===== src/rtl/conv_array_feeder.sv =====
// conv_array_feeder: loads a 3x3 binary kernel into a PE array, then streams
// one band of 3-bit activation columns, checking the band length against IMG_W.
module conv_array_feeder #(
    parameter int unsigned IMG_W = 8,
    parameter int unsigned CNT_W = 8
) (
    input  logic       clk,
    input  logic       rst,
    input  logic       en,
    input  logic       w_valid,
    output logic       w_ready,
    input  logic [8:0] w_data,
    input  logic       a_valid,
    output logic       a_ready,
    input  logic [2:0] a_data,
    input  logic       a_last,
    output logic       weight_control,
    output logic [8:0] weight_in,
    output logic       start,
    output logic [2:0] col_data,
    output logic       col_valid,
    output logic       busy,
    output logic       done,
    output logic       err_len
);

    typedef enum logic [1:0] {
        IDLE   = 2'd0,
        LOAD   = 2'd1,
        ARM    = 2'd2,
        STREAM = 2'd3
    } state_t;

    localparam logic [CNT_W-1:0] LAST_IDX = CNT_W'(IMG_W - 1);

    state_t           state;
    state_t           state_nxt;
    logic [8:0]       kernel_q;
    logic             wloaded_q;
    logic [CNT_W-1:0] cnt_q;
    logic [2:0]       col_data_q;
    logic             col_valid_q;
    logic             done_q;
    logic             err_q;

    // Nothing may advance or be offered while disabled or in reset.
    logic act;
    assign act = en & rst;

    logic at_end;
    assign at_end = (cnt_q == LAST_IDX);

    logic w_ready_c;
    logic a_ready_c;
    logic wctl_c;
    logic start_c;
    logic take_w;
    logic cnt_clr;
    logic cnt_inc;
    logic fwd;
    logic band_ok;
    logic band_err;

    // State register; reset forces IDLE, a disabled cycle keeps the state.
    always_ff @(posedge clk) begin
        if (!rst) begin
            state <= IDLE;
        end else begin
            state <= state_nxt;
        end
    end

    // Next-state decode plus handshake and strobe generation.
    always_comb begin
        state_nxt = state;
        w_ready_c = 1'b0;
        a_ready_c = 1'b0;
        wctl_c    = 1'b0;
        start_c   = 1'b0;
        take_w    = 1'b0;
        cnt_clr   = 1'b0;
        cnt_inc   = 1'b0;
        fwd       = 1'b0;
        band_ok   = 1'b0;
        band_err  = 1'b0;
        case (state)
            IDLE: begin
                w_ready_c = act;
                // A new kernel wins over reusing the stored one.
                if (act && w_valid) begin
                    take_w    = 1'b1;
                    state_nxt = LOAD;
                end else if (act && a_valid && wloaded_q) begin
                    state_nxt = ARM;
                end
            end
            LOAD: begin
                wctl_c = act;
                if (act) begin
                    state_nxt = ARM;
                end
            end
            ARM: begin
                start_c = act;
                cnt_clr = act;
                if (act) begin
                    state_nxt = STREAM;
                end
            end
            STREAM: begin
                a_ready_c = act;
                if (act && a_valid) begin
                    if (a_last && at_end) begin
                        fwd       = 1'b1;
                        band_ok   = 1'b1;
                        state_nxt = IDLE;
                    end else if (a_last || at_end) begin
                        band_err  = 1'b1;
                        state_nxt = IDLE;
                    end else begin
                        fwd     = 1'b1;
                        cnt_inc = 1'b1;
                    end
                end
            end
            default: state_nxt = IDLE;
        endcase
    end

    // Kernel register, reuse flag and band column counter.
    always_ff @(posedge clk) begin
        if (!rst) begin
            kernel_q  <= '0;
            wloaded_q <= 1'b0;
            cnt_q     <= '0;
        end else begin
            if (take_w) begin
                kernel_q  <= w_data;
                wloaded_q <= 1'b1;
            end
            if (cnt_clr) begin
                cnt_q <= '0;
            end else if (cnt_inc) begin
                cnt_q <= cnt_q + CNT_W'(1);
            end
        end
    end

    // Registered column path and band-result pulses (latency one cycle).
    always_ff @(posedge clk) begin
        if (!rst) begin
            col_data_q  <= '0;
            col_valid_q <= 1'b0;
            done_q      <= 1'b0;
            err_q       <= 1'b0;
        end else begin
            col_valid_q <= fwd;
            done_q      <= band_ok;
            err_q       <= band_err;
            if (fwd) begin
                col_data_q <= a_data;
            end
        end
    end

    // Strobes are masked by enable and reset; data outputs only by reset.
    always_comb begin
        w_ready        = w_ready_c;
        a_ready        = a_ready_c;
        weight_control = wctl_c;
        start          = start_c;
        col_valid      = act & col_valid_q;
        done           = act & done_q;
        err_len        = act & err_q;
        busy           = rst & (state != IDLE);
        weight_in      = rst ? kernel_q : '0;
        col_data       = rst ? col_data_q : '0;
    end

endmodule


===== config.mk =====
export PLATFORM = ihp-sg13g2
export DESIGN_NAME = conv_array_feeder
export DESIGN_NICKNAME = d
export VERILOG_FILES = /design/src/rtl/conv_array_feeder.sv
export SDC_FILE = /design/constraint.sdc
export NUM_CORES = 1
export LEC_CHECK = 0
export BUFFER_PORTS_ARGS = -buffer_cell sg13g2_buf_4
export CAP_MARGIN = 30
export CORE_ASPECT_RATIO = 0.9
export CORE_MARGIN = 20
export CORE_UTILIZATION = 35
export DETAILED_ROUTE_END_ITERATION = 12
export GPL_TIMING_DRIVEN = 1
export HOLD_SLACK_MARGIN = 0.02
export PLACE_DENSITY = 0.57
export SYNTH_ARGS = -nofsm -noshare
export SYNTH_HDL_FRONTEND = slang
export SYNTH_SLANG_ARGS = --single-unit

===== constraint.sdc =====
create_clock -name clk -period 1.3 [get_ports clk]
set_input_delay 0.065 -clock clk [delete_from_list [all_inputs] [get_ports clk]]
set_output_delay 0.065 -clock clk [all_outputs]
set_load 0.02 [all_outputs]

==> impl_metrics.ini, run 1 <==
[status]
outcome = completed

[timing]
period_share_pct = 90.3
clock.fmax_ghz = 0.852
setup_viol = 0
fin_crit_ns = 1.17
drv_fanout = 0
fin_skew_ns = 0.00486
slew_headroom_pct = 85.1
hold_violations = 0
worst-slew-pin-transition_ns = 0.373
setup_ws_ns = 0.126
tns_ns = 0
grt_setup_unrepaired = no
drv_slew = 0

[global_route]
antenna_found_initial = 0
grt_max_degree = 9
gr-usage-all-layers_pct = 4.41
grt_pass1_vias = 1223
overflow = 0
grt_pass1_wl_um = 7600

[pwr]
p_leak_uw = 0.230
p_clk_share_pct = 20.7
combPwrFrac_pct = 7.7
internal-power_uw = 1300
powerDensity_mw_per_mm2 = 455
p_switching_uw = 237
switching_share_pct = 15.3
pwr-share-seq_pct = 71.6
vdd_drop_max_v = 0.00435

[placed_design]
place_ws_ns = 0.138
dp_hpwl_um = 4020
port_buffers = 37
gp_congestion = 0.536

[worst_setup_path]
regToRegSetupSlack_ns = 0.13
setup.worst_path.end_class = register
startpoint_type = register
cp.required_ns = 1.38
critPathMaxFanout = 8
r2r_end = col_data_q[0]
worstReg2RegStart = state[1]
critical_path_arrival_ns = 1.25
r2r_cells = 5
path_class = register to register

[floorplan]
dieWidth_um = 130
io_pins = 38
dieArea_mm2 = 0.0157
nWellTaps = 0
num_rows = 20
start_util_pct = 37.6
core_area_mm2 = 0.00679
die_y_um = 121

[clocking]
ctsHoldBuffers = 0
htree_levels = 2
cts_root_buf = buf_4
cts_buffer_depth = 2
post_cts_resized = 0
clock-sinks = 26
clk_latency_ns = 0.20
cts_buffers = 5
cts_setup_buffers = 0
clk_pin_slew_ns = 0.05
cts_tree = done

[worst_hold_path]
whs_path_depth = 2
hold_path_end = done_q
hold_path.class = input pin to register
min-delay-start = a_last

[cells_and_area]
area_delta_synth_final_pct = 32.5
nets = 240
drive_gt1_share_pct = 20.3
num_antenna_cells = 0

[synth]
ys_types = 26
seq_area_frac_synth_pct = 49.9
yosysWarnings = 1
yosys.area.top_type = dfrbpq_1
synthFlopType = dfrbpq_1
synth-seq-cells = 26
synth_area_per_cell_um2 = 17.0
netlist_area_mm2 = 0.00255
synth.most_common_cell = and2_1
synthTopCellsByArea = dfrbpq_1, mux2_1, and2_1
netlist_instances = 150
synth_top_area_share_pct = 49.9
ys_top_cells_by_count = and2_1, dfrbpq_1, mux2_1, nor2_1, inv_1

[detailed_routing]
wl_per_cell_um = 21.9
first_iter_violations = 48
viasPerCell = 5.28
ant_nets = 0
firstDrtPassIters = 4
drc = 0
num_vias = 1173
wl_um = 4870

[run]
cap_violations = 0
[registers in the layout (all words and copies together) (netlist names)]
register	flops
col_data_q	3
state	2
err_q	1
wloaded_q	1
kernel_q	9
col_valid_q	1
done_q	1
cnt_q	8
[worst max-delay path by stage]
| stage | startpoint | to | slack [ns] | cells after the start |
|---|---|---|---|---|
| final | state[1] | col_data_q[0] | 0.13 | 5 |
| after global routing | state[1] | col_data_q[0] | 0.06 | 6 |
| after CTS | cnt_q[2] | err_q | 0.12 | 4 |
| after detailed placement | cnt_q[2] | err_q | 0.14 | 4 |
| after global placement | cnt_q[0] | err_q | 0.16 | 4 |
| after floorplan | state[1] | col_data_q[0] | 0.13 | 5 |
[through the flow]
| step | cells | hold WS (ns) | cell area, um2 | utilization [%] | total power (uW) |
|---|---|---|---|---|---|
| CTS | 222 | 0.0305 | 3370 | 49.7 | 1560 |
| detailed placement | 215 | 0.244 | 3290 | 48.5 | 1240 |
| floorplan | 175 | 0.146 | 2740 | - | 1180 |
| finish | 222 | 0.0345 | 3390 | 49.9 | 1540 |
| global route | 222 | 0.0259 | 3390 | 49.9 | 1590 |
| global placement | 215 | 0.243 | 3290 | 48.5 | 1230 |
[cell families (layout without fill, tap and decap cells)]
group                  Yosys count  count (layout)  share of synthesized area (%)
AO/OA/AOI/OAI                   11              11                           4.12
XOR/XNOR                         5               5                           2.84
buffers and inverters           13              60                           3.34
flip-flops                      26              26                           49.9
multiplexers                    16              16                           11.4
other                            1              26                          0.284
AND/OR/NAND/NOR                 78              78                           28.1
[worst max-delay path: stages, from the launching register on]
cell and delay, ns:
dfrbpq_1 0.26, nand4_1 0.13, buf_1 0.16, nor2_1 0.15, mux2_2 0.19, mux2_1 0.17
[power by group through the flow]
stage	clock, uW	combinational [uW]	sequential [uW]
finish	320	118	1100
global route	359	131	1100
CTS	338	120	1100
detailed placement	0	119	1120
global placement	0	117	1120
floorplan	0	62.9	1120
[layer usage]
metal   share of wire [%]  global-route usage, %  up-vias  wire length [um]
Metal1                  -                      -      645                 -
Metal2                 50                   10.9      508              2420
Metal3                 48                   7.27       20              2340
Metal4                2.2                      0        0               107
Metal5                  0                      0        -                 0
[placed cells by master (no fill, tap or decap), drive strengths merged, types with 5 or more instances in the layout]
master	n
a21oi	5
buf	50
dfrbpq	26
o21ai	5
nor4	6
or2	5
nor2	12
inv	10
xnor2	5
mux2	16
and2	28
tiehi	26
nand2b	6
[layout make-up]
class	count	area (um2)
fill	401	3400
sequential	26	1270
multi-input combinational	110	1200
timing repair buffer	45	595
tie	26	189
clock buffer	5	72.6
inverter	8	45.4
clock inverter	2	10.9
(Power assumes the default switching activity.)
==> run 2, diff against run 1 <==
--- a/config.mk
+++ b/config.mk
@@ -7,13 +7,13 @@
 export LEC_CHECK = 0
 export BUFFER_PORTS_ARGS = -buffer_cell sg13g2_buf_4
 export CAP_MARGIN = 30
-export CORE_ASPECT_RATIO = 0.9
+export CORE_ASPECT_RATIO = 1.2
 export CORE_MARGIN = 20
-export CORE_UTILIZATION = 35
+export CORE_UTILIZATION = 53
 export DETAILED_ROUTE_END_ITERATION = 12
 export GPL_TIMING_DRIVEN = 1
 export HOLD_SLACK_MARGIN = 0.02
-export PLACE_DENSITY = 0.57
+export PLACE_DENSITY = 0.81
 export SYNTH_ARGS = -nofsm -noshare
 export SYNTH_HDL_FRONTEND = slang
 export SYNTH_SLANG_ARGS = --single-unit
==> run 2 against run 1 <==
Effect of this change:
- wire length rose by 0.21%
- flip-flop and latch count unchanged
- sequential share of layout area increased by 0.061 points
- critical path depth is the same
- non-clock buffer count decreased by 1
- clock skew down 0.00089 ns
- critical path type unchanged
- highest routed layer unchanged
==> impl_metrics.ini, run 2 (synthesis gave the netlist of run 1 again) <==
[clocking]
clk_latency_ns = 0.20
cts_buffer_depth = 2
cts_tree = done
ctsHoldBuffers = 0
clk_pin_slew_ns = 0.05
cts_setup_buffers = 0
cts_root_buf = buf_4
cts_buffers = 5
htree_levels = 2
clock-sinks = 26

[timing]
drv_fanout = 0
fin_skew_ns = 0.00397
grt_setup_unrepaired = no
tns_ns = 0
period_share_pct = 91.5
drv_slew = 0
fin_crit_ns = 1.19
hold_violations = 0
whs_ns = 0.0346
setup_viol = 0
clock.fmax_ghz = 0.841
slew_headroom_pct = 86.6
worst-slew-pin-transition_ns = 0.335

[worst_setup_path]
crit_slowest_cell = dfrbpq_1
critical_path_arrival_ns = 1.28
critPathMaxFanout = 8
path_class = register to register
setup.worst_path.end_class = register
worstReg2RegStart = state[1]
r2r_end = cnt_q[6]
regToRegSetupSlack_ns = 0.11
path_cells = nand4_1 -> buf_1 -> nor4_1 -> xnor2_1 -> nor2_1
r2r_cells = 5
startpoint_type = register
cp.required_ns = 1.39
critPathMaxStageDelay_ns = 0.26

[cells_and_area]
reg_top3 = kernel_q: 9 flops, cnt_q: 8 flops, col_data_q: 3 flops
final_cell_mix = buf_4, and2_1, dfrbpq_1, tiehi, mux2_1
area_delta_synth_final_pct = 32.3
num_antenna_cells = 0
fin_cells = 221
drive_gt1_share_pct = 20.8
top_register = kernel_q
largest_reg_flops = 9
nets = 239
final_common_cell = buf_4

[detailed_routing]
firstDrtPassIters = 4
ant_nets = 0
first_iter_violations = 88
wl_per_cell_um = 22.1
viasPerCell = 5.52
num_vias = 1219
wl_um = 4880
drc = 0

[floorplan]
dieWidth_um = 103
nWellTaps = 0
io_pins = 38
core_area_mm2 = 0.00452
dieArea_mm2 = 0.0120
num_rows = 19
start_util_pct = 56.6
die_y_um = 116

[pwr]
vdd_drop_max_v = 0.00390
powerDensity_mw_per_mm2 = 456
p_leak_uw = 0.0918

[worst_hold_path]
hold_path_end = done_q
whs_path_depth = 2
min-delay-start = a_last
hold_path.class = input pin to register

[status]
outcome = completed

[global_route]
overflow = 0
top_usage_layer = Metal2
grt_util_metal2_pct = 16.3
use_metal4_pct = 0
grt_pass1_vias = 1174
grt_max_degree = 9
gr-usage-all-layers_pct = 5.81
grt_pass1_wl_um = 7680
grt.metal3_usage_pct = 7.99
antenna_found_initial = 0

[placed_design]
placed_cells = 214
gp_congestion = 0.519
dp_hpwl_um = 3970
port_buffers = 37

[run]
cap_violations = 0
-- run 2: cell types whose count changed in the layout (fill, tap and decap cells not counted), sizes merged --
cell / change
buf: -1
-- run 2: power by group --
part	internal [uW]	total (uW)	switching, uW
Clock	147	317	170
Combinational	62.0	120	57.8
Sequential	1100	1100	7.56
Total	1300	1540	236
-- run 2: worst max path at each step --
stage | start | endpoint | slack (ns) | cells past startpoint
after global placement | cnt_q[2] | err_q | 0.14 | 4
after CTS | cnt_q[2] | err_q | 0.09 | 4
after detailed placement | cnt_q[2] | err_q | 0.10 | 4
after global routing | state[1] | cnt_q[1] | 0.004 | 4
after floorplan | state[1] | col_data_q[0] | 0.13 | 5
final | state[1] | cnt_q[6] | 0.11 | 5
-- run 2: final cells by class --
type	instances	area [um2]
clock inverters	2	10.9
repair buffers	44	590
fillers	208	1140
inverters	8	45.4
clock buffers	5	72.6
tie cells	26	189
multi-input cells	110	1200
flip-flops and latches	26	1270
-- run 2: through the flow --
step	setup slack [ns]	total power, uW	util (%)	area [um2]
2_1_floorplan	0.126	1180	-	2740
6_report	0.110	1540	74.8	3380
3_3_place_gp	0.143	1230	72.8	3290
4_1_cts	0.0934	1550	74.6	3370
3_5_place_dp	0.102	1240	72.8	3290
5_1_grt	0.00414	1590	74.8	3380
-- run 2: timing repair --
| action | CTS | global route |
|---|---|---|
| endpoints found under the setup margin | 0 | 2 |
| hold endpoints to repair | 0 | 0 |
| gates resized for setup | 0 | 1 |
-- run 2: worst max-delay path, delay by kind of cell (launching register included) --
family                 cells  cell delay [ns]
flip-flops                 1             0.26
buffers and inverters      1             0.16
XOR/XNOR                   1             0.14
AND/OR/NAND/NOR            3             0.52
-- run 2: per-layer routing --
layer | wire (um) | vias up | part of all wire (%)
Metal4 | 156 | 0 | 3.2
Metal1 | - | 641 | -
Metal3 | 1930 | 29 | 39
Metal2 | 2790 | 549 | 57
Metal5 | 0 | - | 0
==> run 3, diff against run 2 <==
--- a/config.mk
+++ b/config.mk
@@ -11,9 +11,8 @@
 export CORE_MARGIN = 20
 export CORE_UTILIZATION = 53
 export DETAILED_ROUTE_END_ITERATION = 12
-export GPL_TIMING_DRIVEN = 1
 export HOLD_SLACK_MARGIN = 0.02
-export PLACE_DENSITY = 0.81
+export PLACE_DENSITY = 0.86
 export SYNTH_ARGS = -nofsm -noshare
 export SYNTH_HDL_FRONTEND = slang
 export SYNTH_SLANG_ARGS = --single-unit
==> run 3 against run 2 <==
Effect of this change:
- wire length decreased by 3.1%
- critical path type unchanged
- sequential share of layout area grew 0.14 points
- fmax fell by 2.0%
- clock power hardly changed
- register-to-register slack got worse by 0.02 ns
- total power decreased by 0.18%
- setup slack got worse by 0.024 ns
==> impl_metrics.ini, run 3 (synthesis gave the netlist of run 1 again) <==
[global_route]
antenna_found_initial = 0
overflow = 0
grt_max_degree = 9
grt_pass1_wl_um = 7550
grt_pass1_vias = 1197
gr-usage-all-layers_pct = 5.74

[worst_setup_path]
critPathMaxStageDelay_ns = 0.38
r2r_end = err_q
setup.worst_path.end_class = register
startpoint_type = register
worstReg2RegStart = cnt_q[2]
crit_path_end = err_q
regToRegSetupSlack_ns = 0.09
r2r_cells = 4
critPathMaxFanout = 6
path_class = register to register
critical_path_arrival_ns = 1.30
cp.required_ns = 1.38
path_cells = nand3_1 -> nor4_1 -> xnor2_1 -> and3_1
startpoint = cnt_q[2]
crit_slowest_cell = nor4_1

[cells_and_area]
fin_cells = 221
largest_reg_flops = 9
fillerInstances = 200
nets = 239
final_common_cell = buf_4
fin_util_pct = 74.6
drive_gt1_share_pct = 19.9
final_cell_mix = buf_4, and2_1, dfrbpq_1, tiehi, mux2_1
top_register = kernel_q
num_antenna_cells = 0
reg_top3 = kernel_q: 9 flops, cnt_q: 8 flops, col_data_q: 3 flops
area_delta_synth_final_pct = 31.8

[floorplan]
num_rows = 19
nWellTaps = 0
die_y_um = 116
start_util_pct = 56.6
dieWidth_um = 103
core_area_mm2 = 0.00452
io_pins = 38
dieArea_mm2 = 0.0120

[detailed_routing]
first_iter_violations = 103
wl_metal3_um = 1860
firstDrtPassIters = 4
num_vias = 1218
dr.max_layer_used = Metal5
metal4_length_um = 160
wl_metal2_um = 2700
wl_um = 4730
viasPerCell = 5.51
ant_nets = 0
drc = 0
wl_per_cell_um = 21.4

[pwr]
internal-power_uw = 1310
vdd_drop_max_v = 0.00563
switching_share_pct = 15.2
powerDensity_mw_per_mm2 = 457
p_switching_uw = 233
p_clk_share_pct = 20.4
pwr-share-seq_pct = 71.8
p_leak_uw = 0.0945
combPwrFrac_pct = 7.8

[placed_design]
dp_hpwl_um = 3820
place_ws_ns = 0.127
port_buffers = 37
gp_congestion = 0.518
placed_cells = 214

[clocking]
post_cts_resized = 0
cts_tree = done
ctsHoldBuffers = 0
cts_buffers = 5
clock-sinks = 26
cts_root_buf = buf_4
clk_latency_ns = 0.20
cts_buffer_depth = 2
clk_pin_slew_ns = 0.05
htree_levels = 2
cts_setup_buffers = 0

[timing]
tns_ns = 0
worst-slew-pin-transition_ns = 0.394
fin_skew_ns = 0.00581
setup_viol = 0
whs_ns = 0.0335
setup_ws_ns = 0.0863
slew_headroom_pct = 84.3
hold_violations = 0
period_share_pct = 93.4
clock.fmax_ghz = 0.824
drv_slew = 0
drv_fanout = 0
grt_setup_unrepaired = no
fin_crit_ns = 1.21

[status]
outcome = completed

[run]
cap_violations = 0

[worst_hold_path]
min-delay-start = a_last
hold_path.class = input pin to register
## run 3: cell types whose count changed in the layout (fill, tap and decap cells not counted)
cell    before  now
buf_1        6    7
buf_2        1    0
nor4_1       5    6
nor4_2       1    0
## run 3: through the flow
| stage | area [um2] | total power, uW |
|---|---|---|
| 2_1_floorplan | 2740 | 1180 |
| 3_3_place_gp | 3280 | 1230 |
| 3_5_place_dp | 3280 | 1240 |
| 4_1_cts | 3370 | 1550 |
| 5_1_grt | 3370 | 1580 |
| 6_report | 3370 | 1540 |
## run 3: critical path: cells and delay by family, from the launching register on
| family | cells | cell delay, ns |
|---|---|---|
| xor gates and xnor gates | 1 | 0.17 |
| and+or+nand+nor | 3 | 0.68 |
| DFF | 1 | 0.25 |
## run 3: per-layer routing
| layer | track usage, % | vias to the layer above |
|---|---|---|
| Metal2 | 16.1 | 539 |
| Metal4 | 0 | 2 |
| Metal3 | 7.93 | 37 |
| Metal1 | - | 640 |
| Metal5 | 0 | - |
## run 3: worst min-delay path by stage
stage                to  slack (ns)  cells past startpoint
6_report         done_q        0.03                      2
5_1_grt           err_q        0.03                      2
4_1_cts          done_q        0.03                      2
3_5_place_dp     done_q        0.24                      2
3_3_place_gp     done_q        0.24                      2
2_1_floorplan  state[0]        0.15                      1
## run 3: cell type report
type                            instances  area, um2  area share, %
Sequential cell                        26       1270           37.8
Clock buffer                            5       72.6           2.16
Multi-Input combinational cell        110       1190           35.3
Timing Repair Buffer                   44        588           17.5
Clock inverter                          2       10.9          0.323
Tie cell                               26        189           5.60
Inverter                                8       45.4           1.35
## run 3: power by group through the flow
| stage | sequential [uW] | clock [uW] | combinational, uW |
|---|---|---|---|
| 6_report | 1100 | 314 | 120 |
| 5_1_grt | 1100 | 348 | 131 |
| 4_1_cts | 1100 | 323 | 120 |
| 3_5_place_dp | 1120 | 0 | 118 |
| 3_3_place_gp | 1120 | 0 | 114 |
| 2_1_floorplan | 1120 | 0 | 62.9 |
